$ cat src/rtl/zc_pkg.sv
// -----------------------------------------------------------------------------
// zc_pkg
// Shared types and width helpers for the zero-count framer.
//   ZC_W / zc_t   : per-word zero count (0..32 fits in 6 bits)
//   acc_width()   : bits needed to hold a frame's total zero count
//   wc_width()    : bits needed to hold a frame's word count
//   frame_rec_t   : completed-frame record sized for the default MAX_WORDS
// -----------------------------------------------------------------------------
package zc_pkg;

   localparam int ZC_W          = 6;
   localparam int WORD_BITS     = 32;
   localparam int DEF_MAX_WORDS = 256;

   typedef logic [ZC_W-1:0] zc_t;

   // Largest possible sum is max_words * 32, so the accumulator never wraps.
   function automatic int acc_width(input int max_words);
      return $clog2(max_words * WORD_BITS + 1);
   endfunction

   function automatic int wc_width(input int max_words);
      return $clog2(max_words + 1);
   endfunction

   localparam int DEF_ACC_W = acc_width(DEF_MAX_WORDS);
   localparam int DEF_WC_W  = wc_width(DEF_MAX_WORDS);

   typedef struct packed {
      logic [DEF_ACC_W-1:0] sum;
      logic [DEF_WC_W-1:0]  words;
      logic                 sat;
   } frame_rec_t;

endpackage

$ cat src/rtl/zc_rec_fifo.sv
// -----------------------------------------------------------------------------
// zc_rec_fifo
// Synchronous DEPTH-entry FIFO of frame records with a registered head.
// DEPTH must be a power of two (>= 2) so the pointers wrap naturally.
// A push into a full FIFO is accepted only when a pop happens in the same
// cycle; otherwise it is silently refused (the parent accounts for it).
// Ports:
//   clk, rst        clock, asynchronous active-low reset
//   push, push_data record to enqueue
//   pop             dequeue the head (ignored when empty)
//   head            registered front record
//   head_valid      registered "FIFO not empty"
//   full            all DEPTH entries occupied
// -----------------------------------------------------------------------------
module zc_rec_fifo
   import zc_pkg::*;
#(
   parameter int  DEPTH = 4,
   parameter type rec_t = frame_rec_t
) (
   input  logic clk,
   input  logic rst,
   input  logic push,
   input  rec_t push_data,
   input  logic pop,
   output rec_t head,
   output logic head_valid,
   output logic full
);

   localparam int PTR_W = $clog2(DEPTH);
   localparam int CNT_W = $clog2(DEPTH + 1);

   rec_t             mem [DEPTH];
   logic [PTR_W-1:0] rd_r;
   logic [PTR_W-1:0] wr_r;
   logic [CNT_W-1:0] cnt_r;
   rec_t             head_r;
   logic             head_vld_r;

   logic             pop_ok;
   logic             push_ok;
   logic [PTR_W-1:0] rd_nxt;
   logic [CNT_W-1:0] remain;
   logic [CNT_W-1:0] cnt_nxt;
   rec_t             head_nxt;

   assign full = (cnt_r == CNT_W'(DEPTH));

   always_comb begin
      pop_ok  = pop & head_vld_r;
      push_ok = push & (~full | pop_ok);
      rd_nxt  = rd_r + PTR_W'(pop_ok);
      remain  = cnt_r - CNT_W'(pop_ok);
      cnt_nxt = remain + CNT_W'(push_ok);
      // Next head: an entry already stored wins; only when nothing is left
      // after the pop does the incoming record become the head.
      if (remain != '0) begin
         head_nxt = mem[rd_nxt];
      end else if (push_ok) begin
         head_nxt = push_data;
      end else begin
         head_nxt = head_r;
      end
   end

   // Storage array carries data only and needs no reset.
   always_ff @(posedge clk) begin
      if (push_ok) begin
         mem[wr_r] <= push_data;
      end
   end

   always_ff @(posedge clk or negedge rst) begin
      if (!rst) begin
         rd_r       <= '0;
         wr_r       <= '0;
         cnt_r      <= '0;
         head_r     <= '0;
         head_vld_r <= 1'b0;
      end else begin
         rd_r       <= rd_nxt;
         wr_r       <= wr_r + PTR_W'(push_ok);
         cnt_r      <= cnt_nxt;
         head_r     <= head_nxt;
         head_vld_r <= (cnt_nxt != '0);
      end
   end

   assign head       = head_r;
   assign head_valid = head_vld_r;

endmodule

$ cat src/rtl/zero_count_framer.sv
// -----------------------------------------------------------------------------
// zero_count_framer
// Accumulates per-word zero counts into per-frame records (total zeros, word
// count, over-length flag), queues them and presents them on valid/ready.
// The upstream never stalls, so records that find the queue full are dropped
// and counted.
// Ports:
//   clk, rst                      clock, asynchronous active-low reset
//   in_valid, in_y, in_last       per-word zero count stream, frame-last tag
//   out_valid, out_ready          record handshake
//   out_sum, out_words, out_sat   head record fields
//   overflow_r, drop_cnt_r        sticky drop flag, saturating drop counter
//   clr_ovf                       clears overflow_r / drop_cnt_r
// -----------------------------------------------------------------------------
module zero_count_framer
   import zc_pkg::*;
#(
   parameter  int MAX_WORDS = 256,
   parameter  int DEPTH     = 4,
   parameter  int DROP_W    = 8,
   localparam int ACC_W     = acc_width(MAX_WORDS),
   localparam int WC_W      = wc_width(MAX_WORDS)
) (
   input  logic              clk,
   input  logic              rst,
   input  logic              in_valid,
   input  logic [ZC_W-1:0]   in_y,
   input  logic              in_last,
   output logic              out_valid,
   input  logic              out_ready,
   output logic [ACC_W-1:0]  out_sum,
   output logic [WC_W-1:0]   out_words,
   output logic              out_sat,
   output logic              overflow_r,
   output logic [DROP_W-1:0] drop_cnt_r,
   input  logic              clr_ovf
);

   // Record sized for this instance's MAX_WORDS.
   typedef struct packed {
      logic [ACC_W-1:0] sum;
      logic [WC_W-1:0]  words;
      logic             sat;
   } rec_t;

   function automatic logic [DROP_W-1:0] sat_inc(input logic [DROP_W-1:0] v);
      return (&v) ? v : v + DROP_W'(1);
   endfunction

   logic [ACC_W-1:0] acc_r;
   logic [WC_W-1:0]  wc_r;
   logic             sat_r;

   logic             room;
   logic [ACC_W-1:0] nxt_sum;
   logic [WC_W-1:0]  nxt_wc;
   logic             nxt_sat;
   logic             rec_push;
   rec_t             rec_in;
   rec_t             rec_head;
   logic             fifo_full;
   logic             pop;
   logic             drop;

   // ---- Stage: per-word accumulate ---------------------------------------
   always_comb begin
      room     = (wc_r < WC_W'(MAX_WORDS));
      nxt_sum  = room ? acc_r + ACC_W'(in_y) : acc_r;
      nxt_wc   = room ? wc_r + WC_W'(1) : wc_r;
      nxt_sat  = sat_r | ~room;
      rec_push = in_valid & in_last;
      rec_in   = '{sum: nxt_sum, words: nxt_wc, sat: nxt_sat};
   end

   // Closing a frame clears the accumulator in the same cycle so the next
   // frame's first word can follow immediately.
   always_ff @(posedge clk or negedge rst) begin
      if (!rst) begin
         acc_r <= '0;
         wc_r  <= '0;
         sat_r <= 1'b0;
      end else if (in_valid) begin
         if (in_last) begin
            acc_r <= '0;
            wc_r  <= '0;
            sat_r <= 1'b0;
         end else begin
            acc_r <= nxt_sum;
            wc_r  <= nxt_wc;
            sat_r <= nxt_sat;
         end
      end
   end

   // ---- Stage: record queue ----------------------------------------------
   assign pop  = out_valid & out_ready;
   assign drop = rec_push & fifo_full & ~pop;

   zc_rec_fifo #(
      .DEPTH (DEPTH),
      .rec_t (rec_t)
   ) u_fifo (
      .clk        (clk),
      .rst        (rst),
      .push       (rec_push),
      .push_data  (rec_in),
      .pop        (pop),
      .head       (rec_head),
      .head_valid (out_valid),
      .full       (fifo_full)
   );

   // A drop coinciding with a clear restarts the count at one.
   always_ff @(posedge clk or negedge rst) begin
      if (!rst) begin
         overflow_r <= 1'b0;
         drop_cnt_r <= '0;
      end else if (drop) begin
         overflow_r <= 1'b1;
         drop_cnt_r <= clr_ovf ? DROP_W'(1) : sat_inc(drop_cnt_r);
      end else if (clr_ovf) begin
         overflow_r <= 1'b0;
         drop_cnt_r <= '0;
      end
   end

   // ---- Stage: output mapping --------------------------------------------
   assign out_sum   = rec_head.sum;
   assign out_words = rec_head.words;
   assign out_sat   = rec_head.sat;

endmodule

$ cat config.mk
export PLATFORM = ihp-sg13g2
export DESIGN_NAME = zero_count_framer
export DESIGN_NICKNAME = d
export VERILOG_FILES = /design/src/rtl/zc_pkg.sv /design/src/rtl/zc_rec_fifo.sv /design/src/rtl/zero_count_framer.sv
export SDC_FILE = /design/constraint.sdc
export NUM_CORES = 1
export LEC_CHECK = 0
export ABC_AREA = 0
export BUFFER_PORTS_ARGS = -buffer_cell sg13g2_buf_2
export CORE_ASPECT_RATIO = 1.4
export CORE_UTILIZATION = 61
export CTS_CLUSTER_DIAMETER = 100
export CTS_CLUSTER_SIZE = 7
export DETAILED_ROUTE_END_ITERATION = 12
export PLACE_DENSITY = 0.94
export SETUP_SLACK_MARGIN = 0.1
export SYNTH_ARGS = -nofsm -noshare
export SYNTH_HDL_FRONTEND = slang
export SYNTH_HIERARCHICAL = 1
export SYNTH_SLANG_ARGS = --single-unit
$ cat constraint.sdc
create_clock -name clk -period 1.8 [get_ports clk]
set_input_delay 0 -clock clk [delete_from_list [all_inputs] [get_ports clk]]
set_output_delay 0 -clock clk [all_outputs]
set_load 0.05 [all_outputs]
* Word level (Yosys, flattened, before mapping)
Memories as Yosys holds them, arrays and structs flattened.
Index checks and enable logic that the tools add are counted.
** Cells by class
- $add $sub $neg :: 7
- Magnitude comparators :: 1
- Equality and inequality tests :: 2
- Muxes and demuxes :: 15
- Bitwise operators :: 11
- Reduce and logical (&&, ||, !) cells :: 6
** Operators with widths (number)
- 24-bit two-way mux :: 2
- 8-bit two-way mux :: 4
- 14-bit two-way mux :: 2
- 9-bit two-way mux :: 2
- 14-bit by 6-bit adder with 14-bit output :: 1
- 9-bit by 1-bit adder with 9-bit output (second input constant) :: 1
- 9-bit less-than comparator (second input constant) :: 1
- 8-bit by 1-bit adder with 8-bit output (second input constant) :: 1
- 8-bit AND reduction :: 1
- 1-bit AND :: 6
- 3-bit nonzero test :: 2
- 1-bit two-way mux :: 5
- 2-bit by 1-bit adder with 2-bit output :: 2
- 2-bit nonzero test :: 2
- 3-bit by 1-bit adder with 3-bit output :: 1
- 3-bit equality test (second input constant) :: 1
- 1-bit NOT :: 3
- 3-bit by 1-bit subtractor with 3-bit output :: 1
- 2-bit inequality test (second input constant) :: 1
- 1-bit bitwise OR :: 2
- 2-bit AND reduction :: 1
** Storage, ports and cells
- Flip-flop bits (word level) :: 65
- RAM bits :: 96
- Input bits :: 12
- Output and inout bits :: 34
- Memories kept :: 1
** Memory list
- u_fifo.mem :: depth 4, bits a word 24, rd ports 1, clocked after Yosys merged registers in 0, write ports 1, RTL line zc_rec_fifo.sv:34 : rec_t mem [DEPTH];

* Longest topological paths before layout
Gate-level depths: netlist (run 1).
- Word-level depth :: 6
- Gate-level depth with buffers :: 10

* Modules after synthesis
Netlist (run 1), hierarchy kept.
** Modules (own cells, without submodules)
- zc_rec_fifo :: times used 1, cells an instance 468, area an instance 12521.2 um^2, sequential area each 6270.6 um^2
- zero_count_framer :: times used 1, cells an instance 271, area an instance 4031.5 um^2, sequential area each 1616.6 um^2

* Worst setup path after synthesis (run 1)
No wires, ideal clock.
- Kind :: reg-to-reg
- Start :: register acc_r[0]
- End :: register u_fifo.head_r, in the netlist u_fifo/head[23]
- Library setup time :: 0.118 ns
- Arrival time :: 1.330 ns
- Data required time :: 1.682 ns
- Setup slack :: 0.353 ns
- Stages on the path, launching flop included :: 10
- Path buffers :: 1
- Clock period less this slack :: 1.447 ns
- Path through :: dfrbpq_1 > nand3_1 > a221oi_1 > a21o_2 > a21oi_2 > buf_4 > nor2_1 > xor2_1 > mux2_1 > mux2_1
** Between the ends
- Word-level cells in the longest chain between the ends :: 4
** Ends and longest elaborated chain
- start, declared :: RTL line zero_count_framer.sv:50 : logic [ACC_W-1:0] acc_r;
- start signal, assigned :: RTL line zero_count_framer.sv:88 : acc_r <= nxt_sum;
- 14-bit by 6-bit adder with 14-bit output :: RTL line zero_count_framer.sv:68 : nxt_sum = room ? acc_r + ACC_W'(in_y) : acc_r;
- 14-bit two-way mux :: RTL line zero_count_framer.sv:68
- named net nxt_sum[13] :: RTL line zero_count_framer.sv:55 : logic [ACC_W-1:0] nxt_sum;
- 24-bit two-way mux :: RTL line zc_rec_fifo.sv:60 : end else if (push_ok) begin
- 24-bit two-way mux :: RTL line zc_rec_fifo.sv:58 : if (remain != '0) begin
- end signal, assigned :: RTL line zc_rec_fifo.sv:85 : head_r <= head_nxt;
- end, declared :: RTL line zc_rec_fifo.sv:38 : rec_t head_r;
The timed path passes the listed nets, and every way through them passes these cells. The select of a mux whose other input is x is not followed.
A chain may end at the register's enable or synchronous reset.

* Worst setup path after layout (run 1)
- Start :: register acc_r[0]
- End :: register u_fifo.head_r, in the netlist u_fifo/head[21]
Same word-level chain as after synthesis.

==> flow_metrics.py, run 1 <==
metrics = {
    "floorplanning": {
        "start_util": 0.619,
        "core_sq_um": 26700,
        "die_w_um": 174,
        "rows": 51,
        "pin_count": 46,
        "fp.dieH_um": 230,
        "tap_cells": 0,
        "die-area_sq_um": 40100,
    },
    "route": {
        "drtIter0Drc": 453,
        "wl_metal3_mm": 10.9,
        "wl_metal4_mm": 1.47,
        "wirelength_mm": 30.2,
        "routed_via_density": 6.61,
        "vias": 6519,
        "metal2Wirelength_mm": 17.8,
        "drt-pass1-iter-count": 5,
        "routedWlPerCell_um": 30.6,
        "ant_nets": 0,
        "drt_drc_violations_left": 0,
    },
    "clocking": {
        "clockRootBuffer": "buf_8",
        "clk_latency_ps": 370,
        "htree_levels": 5,
        "cts_tree": "done",
        "cts_buffers": 49,
        "clkTransAtPathRegs_ps": 30,
        "clockBufferDepth": 3,
        "clock-sinks": 161,
    },
    "placement": {
        "gp_congestion": 0.471,
        "hpwl_mm": 20.3,
        "numPortBuffers": 45,
        "place_area_sq_um": 17600,
    },
    "synthesis": {
        "synthDistinctLibCells": 38,
        "synth_warnings": 4,
        "ys_seq_area_frac": 0.476,
        "syn_inst": 739,
        "synthesis.area_sq_um": 16600,
        "syn_area_per_cell_sq_um": 22.4,
        "ys.flop_type": "dfrbpq_1",
        "ys_ff_latch": 161,
    },
    "timing": {
        "final-setup-viol-count": 0,
        "fin_crit_sh": 0.910,
        "max_slew_margin": 0.839,
        "worst_pin_slew_ps": 405,
        "fmax_mhz": 610,
        "final.min_clock_period_ps": 1640,
        "drv_fanout": 1,
        "tns_ps": 0,
        "drv_slew": 0,
        "fin_skew_ps": 6.66,
        "grt_setup_unrepaired": "yes",
        "hold_viol_final": 0,
    },
    "global_route": {
        "overflow": 0,
        "grt_max_degree": 17,
        "grt_pass1_vias": 6495,
        "grt_antenna_before_repair": 0,
        "grtUsageTotal": 0.103,
        "grt_pass1_wl_mm": 46.9,
    },
    "pwr": {
        "ir_drop_mv": 6.53,
        "p_sw_frac": 0.240,
        "p_sw_mw": 3.67,
        "seqPwrFrac": 0.450,
        "power_frac_clock": 0.252,
        "internal_power_mw": 11.6,
        "power.leakage_nw": 627,
        "power.share.combinational": 0.299,
        "power_density_nw_per_um2": 789,
    },
    "run_status": {
        "status": "complete, but fails checks",
        "violations": "max-fanout violations",
    },
    "setup_path": {
        "critPathLaunch": "acc_r[0]",
        "end_kind": "register",
        "cp-start-kind": "register",
        "crit_type": "reg -> reg",
        "worstPathArrival_ps": 1890,
        "r2r-start": "acc_r[0]",
        "worstPathRequired_ps": 2050,
        "crit_fanout": 5,
    },
    "finish": {
        "fillers": 1023,
        "seq_area_sq_um": 7890,
        "multi_input_area_sq_um": 7880,
        "antenna_cells": 0,
        "final_area_sq_um": 19400,
        "finalNetCount": 999,
        "drive_above_1_share": 0.138,
        "syn_to_final_growth_pct": 17.1,
    },
    "min_path": {
        "hp-start": "in_y[3]",
        "hold_class": "in -> reg",
    },
    "job": {
        "drv_cap": 0,
    },
}
==> worst max-delay path, stage by stage, from the launching register on <==
cell	delay, ps
dfrbpq_1	220
nand3_1	150
a221oi_1	230
a21o_2	200
a21oi_2	120
nor2_1	130
xor2_1	140
buf_2	130
mux2_1	110
mux2_1	90
==> path summary, 6_finish.rpt <==
kind                                        end  slack (ps)  depth (start not counted)
min in group asynchronous         drop_cnt_r[4]         250                          2
worst min register to register            sat_r         290                          2
max in group asynchronous             acc_r[11]         990                          4
worst min-delay path                   acc_r[3]          30                          5
worst max register to register  u_fifo/head[21]         160                          9
worst max-delay path            u_fifo/head[21]         160                          9
==> cells in the mapped netlist (all sizes together), types with 5 or more instances <==
master	number	share of area
o21ai	21	0.012
nand3	15	0.0082
a21oi	19	0.011
buf	51	0.044
nor2	31	0.014
dfrbpq	161	0.48
xnor2	24	0.021
or4	5	0.0044
and3	5	0.0038
a21o	9	0.0070
nand4	5	0.0033
mux4	24	0.055
and2	7	0.0038
nand2	33	0.015
xor2	13	0.011
nand3b	7	0.0054
nor2b	15	0.0082
nor3	16	0.0092
mux2	249	0.27
inv	13	0.0043
==> kinds of logic after synthesis <==
logic type | synth area share
AO/OA/AOI/OAI | 0.0327
XOR/XNOR | 0.0324
buffers and inverters | 0.0480
flip-flops | 0.476
multiplexers | 0.328
other | 0.000438
AND/OR/NAND/NOR | 0.0817
==> power groups by stage <==
stage                     registers, mW  logic [mW]  clock network [mW]
after floorplan                    6.92        3.60                   0
after global placement             6.86        4.25                   0
after CTS                          6.87        4.46                3.84
after global routing               6.97        4.84                4.01
after detailed placement           6.90        4.38                   0
final                              6.87        4.57                3.85
==> stage by stage <==
| stage | instances | total power, mW | util | hold WS [ps] | setup WS (ps) |
|---|---|---|---|---|---|
| after floorplan | 834 | 10.5 | - | 97.0 | 353 |
| after global placement | 904 | 11.1 | 0.656 | 156 | 224 |
| after detailed placement | 904 | 11.3 | 0.656 | 161 | 113 |
| after CTS | 966 | 15.2 | 0.718 | 23.2 | 150 |
| after global routing | 986 | 15.8 | 0.725 | 57.4 | 41.6 |
| final | 986 | 15.3 | 0.725 | 34.9 | 161 |
==> state kept, by name, summed over array words and instances, names as in the netlist <==
name and count:
overflow_r 1, u_fifo/head_valid 1, u_fifo/rd_r 2, acc_r 14, u_fifo/cnt_r 3, u_fifo/head 24
sat_r 1, u_fifo/wr_r 2, u_fifo/mem 96, drop_cnt_r 8, wc_r 9
==> layer usage <==
metal	part of all wire	vias up	GRT usage
Metal1	-	3210	-
Metal2	0.59	3048	0.303
Metal3	0.36	259	0.128
Metal4	0.049	2	0.00382
Metal5	0.00023	-	0
==> cell type report <==
class                   instances  share of cell area
multi-input cells             513               0.406
inverters                      13             0.00365
clock buffers                  49              0.0776
clock inverters                 1            0.000281
flip-flops and latches        161               0.407
repair buffers                153              0.0691
tie cells                      96              0.0360
==> placed cells by master (no fill, tap or decap), drive strengths merged, types with 4 or more instances in the layout <==
| cell type | synthesis | final |
|---|---|---|
| mux2 | 249 | 249 |
| buf | 51 | 197 |
| dfrbpq | 161 | 161 |
| tiehi | 1 | 96 |
| nand2 | 33 | 33 |
| nor2 | 31 | 31 |
| xnor2 | 24 | 24 |
| mux4 | 24 | 24 |
| o21ai | 21 | 21 |
| a21oi | 19 | 19 |
| nor3 | 16 | 16 |
| nand3 | 15 | 15 |
| nor2b | 15 | 15 |
| inv | 13 | 14 |
| xor2 | 13 | 13 |
| a21o | 9 | 9 |
| nand3b | 7 | 7 |
| and2 | 7 | 7 |
| nand4 | 5 | 5 |
| and3 | 5 | 5 |
| or4 | 5 | 5 |
| dlygate4sd3 | 0 | 5 |
| or2 | 4 | 4 |
| nand2b | 4 | 4 |
==> what timing repair did <==
item	4_1_cts	5_1_grt
hold buffers	5	0
gates cloned	0	0
gates resized for setup	0	12
pin swaps	2	3
setup endpoints to repair	30	51
hold endpoints to repair	21	0
setup buffers	7	20
Power figures use the tool's default switching activity.
==> run 2: changes to the inputs <==
--- a/config.mk
+++ b/config.mk
@@ -12,6 +12,7 @@
 export CTS_CLUSTER_DIAMETER = 100
 export CTS_CLUSTER_SIZE = 7
 export DETAILED_ROUTE_END_ITERATION = 12
+export HOLD_SLACK_MARGIN = 0.15
 export PLACE_DENSITY = 0.94
 export SETUP_SLACK_MARGIN = 0.1
 export SYNTH_ARGS = -nofsm -noshare
==> run 2 against run 1 <==
Sequential power hardly changed. Largest power group unchanged. Flip-flop and latch count stayed put. Hold slack better by 130 ps. The flow still finishes with violations (max-fanout violations). Final cell count is 0.51% higher. Largest cell class unchanged. Die area stayed put. Via count is 0.72% higher. Count of clock-buffer cells in the layout stayed put.
==> flow_metrics.py, run 2 (synthesized netlist as in run 1, its figures left out) <==
metrics = {
    "finish": {
        "fin_cells": 991,
        "mostFrequentLayoutCells": "mux2_1 (248), dfrbpq_1 (161), tiehi (96), buf_1 (75), buf_2 (64)",
        "largest_register_ffs": 96,
        "syn_to_final_growth_pct": 17.6,
        "fin_util": 0.728,
        "final_common_cell": "mux2_1",
        "drive_above_1_share": 0.134,
        "regMostFlops": "u_fifo/mem",
        "finalNetCount": 1004,
        "antenna_cells": 0,
    },
    "setup_path": {
        "crit_fanout": 8,
        "worstPathRequired_ps": 2050,
        "rr_endpoint": "u_fifo/head[1]",
        "r2r-start": "u_fifo/head_valid",
        "cp-start-kind": "register",
        "r2r_slack_ps": 160,
        "critPathLaunch": "u_fifo/head_valid",
        "crit_type": "reg -> reg",
        "worstPathArrival_ps": 1890,
        "reg2reg_depth": 9,
        "end_kind": "register",
    },
    "clocking": {
        "clockRootBuffer": "buf_8",
        "cts_tree": "done",
        "clock-sinks": 161,
        "clk_latency_ps": 370,
        "clkTransAtPathRegs_ps": 30,
        "cts_buffers": 49,
        "clockBufferDepth": 3,
        "htree_levels": 5,
    },
    "timing": {
        "final.min_clock_period_ps": 1640,
        "worst_pin_slew_ps": 402,
        "final-setup-viol-count": 0,
        "tns_ps": 0,
        "grt_setup_unrepaired": "yes",
        "fmax_mhz": 610,
        "max_slew_margin": 0.840,
        "hold_viol_final": 0,
        "fin_skew_ps": 5.93,
        "fin_crit_sh": 0.911,
        "drv_fanout": 1,
        "drv_slew": 0,
        "final_critical_path_setup_slack_ps": 160,
    },
    "route": {
        "drt-pass1-iter-count": 5,
        "ant_nets": 0,
        "routedWlPerCell_um": 31.0,
        "vias": 6566,
        "drt_drc_violations_left": 0,
        "routed_via_density": 6.63,
        "drtIter0Drc": 562,
        "wirelength_mm": 30.7,
    },
    "floorplanning": {
        "fp.dieH_um": 230,
        "start_util": 0.619,
        "pin_count": 46,
        "rows": 51,
        "tap_cells": 0,
        "die_w_um": 174,
        "core_sq_um": 26700,
        "die-area_sq_um": 40100,
    },
    "global_route": {
        "grt_pass1_wl_mm": 47.6,
        "grt_max_degree": 17,
        "grt_pass1_vias": 6549,
        "overflow": 0,
        "grt_antenna_before_repair": 0,
        "grtUsageTotal": 0.105,
    },
    "min_path": {
        "holdPathEnd": "acc_r[4]",
        "hold_depth": 5,
        "hp-start": "in_y[4]",
        "hold_class": "in -> reg",
    },
    "placement": {
        "pre_cts_slack_ps": 113,
        "dp_cells": 904,
        "hpwl_mm": 20.3,
        "gp_congestion": 0.471,
        "numPortBuffers": 45,
    },
    "pwr": {
        "power_density_nw_per_um2": 787,
        "fin_total_pwr_mw": 15.3,
        "power.leakage_nw": 621,
        "ir_drop_mv": 5.83,
    },
    "run_status": {
        "status": "complete, but fails checks",
        "violations": "max-fanout violations",
    },
    "job": {
        "drv_cap": 0,
    },
}
-- run 2: cell types whose count changed in the layout (fill, tap and decap cells not counted) --
cell | previous run | this run
and2_1 | 6 | 7
nor2_2 | 1 | 2
buf_2 | 68 | 64
buf_4 | 6 | 7
nor2_1 | 30 | 29
and2_2 | 1 | 0
dlygate4sd3_1 | 5 | 11
buf_1 | 73 | 75
-- run 2: power breakdown --
part | switching [mW] | internal, mW
Sequential | 0.603 | 6.28
Clock | 1.21 | 2.63
Combinational | 1.88 | 2.72
Total | 3.70 | 11.6
-- run 2: area by class of cell --
type	count	area, sq um
Inverter	13	70.8
Clock buffer	49	1500
Tie cell	96	697
Timing Repair Buffer	158	1430
Sequential cell	161	7890
Fill cell	1034	7270
Clock inverter	1	5.44
Multi-Input combinational cell	513	7880
-- run 2: what timing repair did --
item,in CTS,in global routing
gates cloned,0,0
hold buffers,11,0
pin swaps,2,4
setup buffers,7,19
endpoints found under the setup margin,30,55
hold endpoints to repair,43,0
gates resized for setup,0,9
-- run 2: per-layer routing --
metal / track usage / vias up / wire length [um]
Metal1: - / 3219 / -
Metal2: 0.310 / 3100 / 17900
Metal4: 0.00463 / 0 / 1690
Metal5: 0 / - / 0
Metal3: 0.129 / 247 / 11100
-- run 2: how the worst max path moves through the flow --
stage	depth (start not counted)	end	slack, ps
after CTS	8	u_fifo/mem[0][2]	150
after global placement	8	u_fifo/mem[3][21]	220
after global routing	8	u_fifo/mem[0][2]	70
after floorplan	9	u_fifo/head[23]	350
after detailed placement	8	u_fifo/mem[2][22]	110
final	9	u_fifo/head[1]	160
-- run 2: critical path: stages (launching register included) --
cell	delay (ps)
dfrbpq_1	220
nand2_2	70
inv_1	60
nand2_2	80
buf_4	160
buf_1	150
buf_1	230
mux2_1	210
mux4_1	210
mux2_1	130
-- run 2: metrics by stage --
stage | area, sq um | hold WS [ps]
finish | 19500 | 165
global route | 19500 | 157
CTS | 19300 | 152
detailed placement | 17600 | 161
global placement | 17600 | 156
floorplan | 17200 | 97.0
==> run 3: changes to the inputs <==
--- a/config.mk
+++ b/config.mk
@@ -6,14 +6,15 @@
 export NUM_CORES = 1
 export LEC_CHECK = 0
 export ABC_AREA = 0
-export BUFFER_PORTS_ARGS = -buffer_cell sg13g2_buf_2
-export CORE_ASPECT_RATIO = 1.4
-export CORE_UTILIZATION = 61
+export CORE_ASPECT_RATIO = 1.25
+export CORE_UTILIZATION = 64
+export CTS_BUF_LIST = sg13g2_buf_8
 export CTS_CLUSTER_DIAMETER = 100
 export CTS_CLUSTER_SIZE = 7
 export DETAILED_ROUTE_END_ITERATION = 12
+export DONT_BUFFER_PORTS = 1
 export HOLD_SLACK_MARGIN = 0.15
-export PLACE_DENSITY = 0.94
+export PLACE_DENSITY = 0.95
 export SETUP_SLACK_MARGIN = 0.1
 export SYNTH_ARGS = -nofsm -noshare
 export SYNTH_HDL_FRONTEND = slang
==> run 3 against run 2 <==
The flow still finishes with violations (max-fanout violations). Maximum frequency up 1.6%. Critical path depth unchanged. Worst setup slack better by 25 ps. Core utilization grew 0.54 points. Die area down 4.1%. Register-to-register slack gained 30 ps. Flip-flop and latch count unchanged. Largest cell class unchanged.
==> flow_metrics.py, run 3 (synthesized netlist as in run 1, its figures left out) <==
metrics = {
    "finish": {
        "largest_register_ffs": 96,
        "regMostFlops": "u_fifo/mem",
        "finalNetCount": 946,
        "syn_to_final_growth_pct": 13.0,
        "final_common_cell": "mux2_1",
        "mostFrequentLayoutCells": "mux2_1 (248), dfrbpq_1 (161), tiehi (96), buf_1 (58), buf_8 (50)",
        "fin_cells": 935,
        "drive_above_1_share": 0.0890,
    },
    "route": {
        "wirelength_mm": 29.2,
        "drt-pass1-iter-count": 4,
        "drtIter0Drc": 383,
        "routed_via_density": 6.63,
        "vias": 6195,
        "routedWlPerCell_um": 31.2,
        "drt_drc_violations_left": 0,
        "ant_nets": 0,
    },
    "setup_path": {
        "slowest_stage": "dfrbpq_1",
        "crit_type": "reg -> reg",
        "r2r-start": "u_fifo/head_valid",
        "rr_endpoint": "u_fifo/mem[1][21]",
        "cp_top_family": "simple AND/OR/NAND/NOR gates",
        "reg2reg_depth": 9,
        "end_kind": "register",
        "crit_buf_inv": 3,
        "path_cells": "nand2_1 -> inv_1 -> nand2_2 -> nand3_1 -> and2_1 -> nand3b_1 -> buf_1 -> buf_2 -> mux2_1",
        "cp-start-kind": "register",
        "crit_fanout": 7,
        "worst-path-stages": 9,
        "worstPathArrival_ps": 1790,
        "max_stage_delay_ps": 210,
        "worstPathRequired_ps": 1980,
        "r2r_slack_ps": 190,
    },
    "placement": {
        "numPortBuffers": 0,
        "hpwl_mm": 19.4,
        "dp_cells": 845,
        "gp_congestion": 0.462,
    },
    "timing": {
        "worst_pin_slew_ps": 343,
        "final-setup-viol-count": 0,
        "fmax_mhz": 619,
        "hold_viol_final": 0,
        "drv_slew": 0,
        "fin_crit_sh": 0.897,
        "tns_ps": 0,
        "drv_fanout": 2,
        "grt_setup_unrepaired": "yes",
        "fin_skew_ps": 17.1,
        "max_slew_margin": 0.863,
        "hold_ws_ps": 177,
        "final.min_clock_period_ps": 1610,
    },
    "clocking": {
        "clkTransAtPathRegs_ps": 30,
        "clockRootBuffer": "buf_8",
        "clk_latency_ps": 310,
        "htree_levels": 5,
        "cts_tree": "done",
        "cts_buffers": 49,
        "clock-sinks": 161,
        "clockBufferDepth": 3,
    },
    "pwr": {
        "power.leakage_nw": 578,
        "power_density_nw_per_um2": 768,
        "ir_drop_mv": 10.3,
    },
    "floorplanning": {
        "rows": 47,
        "start_util": 0.649,
        "pin_count": 46,
        "fp.dieH_um": 215,
        "die_w_um": 179,
        "tap_cells": 0,
        "die-area_sq_um": 38400,
        "core_sq_um": 25500,
    },
    "global_route": {
        "grt_pass1_vias": 6119,
        "grt_antenna_before_repair": 0,
        "overflow": 0,
        "grt_pass1_wl_mm": 44.2,
        "grt_max_degree": 66,
        "grtUsageTotal": 0.100,
    },
    "min_path": {
        "hold_class": "in -> reg",
        "hp-start": "in_y[4]",
        "hold_depth": 5,
        "holdPathEnd": "acc_r[9]",
    },
    "run_status": {
        "status": "complete, but fails checks",
        "violations": "max-fanout violations",
    },
    "job": {
        "drv_cap": 0,
    },
}
[run 3: changes by cell type in the layout (fill, tap and decap cells not counted), sizes merged]
cell	change
buf	-63
antennanp	+2
dlygate4sd3	+5
[run 3: stage by stage]
stage / setup slack [ps] / total power [mW] / util / instance area [sq um]
3_5_place_dp: 107 / 11.1 / 0.668 / 17000
4_1_cts: 108 / 14.3 / 0.724 / 18500
6_report: 185 / 14.4 / 0.734 / 18700
3_3_place_gp: 168 / 10.9 / 0.668 / 17000
5_1_grt: 62.1 / 14.9 / 0.733 / 18700
2_1_floorplan: 353 / 10.5 / - / 17200
[run 3: worst max-delay path by stage]
stage                            startpoint                 to  slack [ps]
after floorplan                    acc_r[0]    u_fifo/head[23]         350
after global placement    u_fifo/head_valid   u_fifo/mem[3][5]         170
after detailed placement  u_fifo/head_valid   u_fifo/mem[3][5]         110
after CTS                 u_fifo/head_valid    u_fifo/head[21]         110
after global routing      u_fifo/head_valid  u_fifo/mem[1][21]          60
final                     u_fifo/head_valid  u_fifo/mem[1][21]         190
[run 3: layout make-up]
type                       instances  area [sq um]
fill                             967          6790
clock inverter                     1          5.44
inverter                          13          70.8
clock buffer                      49          1160
sequential                       161          7890
tie                               96           697
antenna                            2          10.9
multi-input combinational        513          7860
timing repair buffer             100          1010
[run 3: what timing repair did]
item | 4_1_cts | 5_1_grt
hold endpoints to repair | 105 | 66
gates resized for setup | 0 | 8
setup buffers | 3 | 11
hold buffers | 14 | 3
gates cloned | 0 | 0
pin swaps | 1 | 6
setup endpoints to repair | 13 | 42
[run 3: metal layers]
layer / routed length, um / track usage / part of all wire / up-vias
Metal5: 34 / 0 / 0.0012 / -
Metal4: 1400 / 0.00627 / 0.048 / 7
Metal3: 11200 / 0.139 / 0.38 / 206
Metal2: 16500 / 0.270 / 0.57 / 2857
Metal1: - / - / - / 3125
[run 3: where the power goes]
part	internal [mW]	total, mW	switching [mW]
combinational	2.61	4.14	1.53
sequential	6.28	7.16	0.876
clock	1.99	3.08	1.08
total	10.9	14.4	3.49
[run 3: worst min-delay path, delay by kind of cell]
| kind | cells | cell delay, ps |
|---|---|---|
| XOR/XNOR | 1 | 70 |
| AND/OR/NAND/NOR | 2 | 100 |
| AO/OA/AOI/OAI | 2 | 230 |
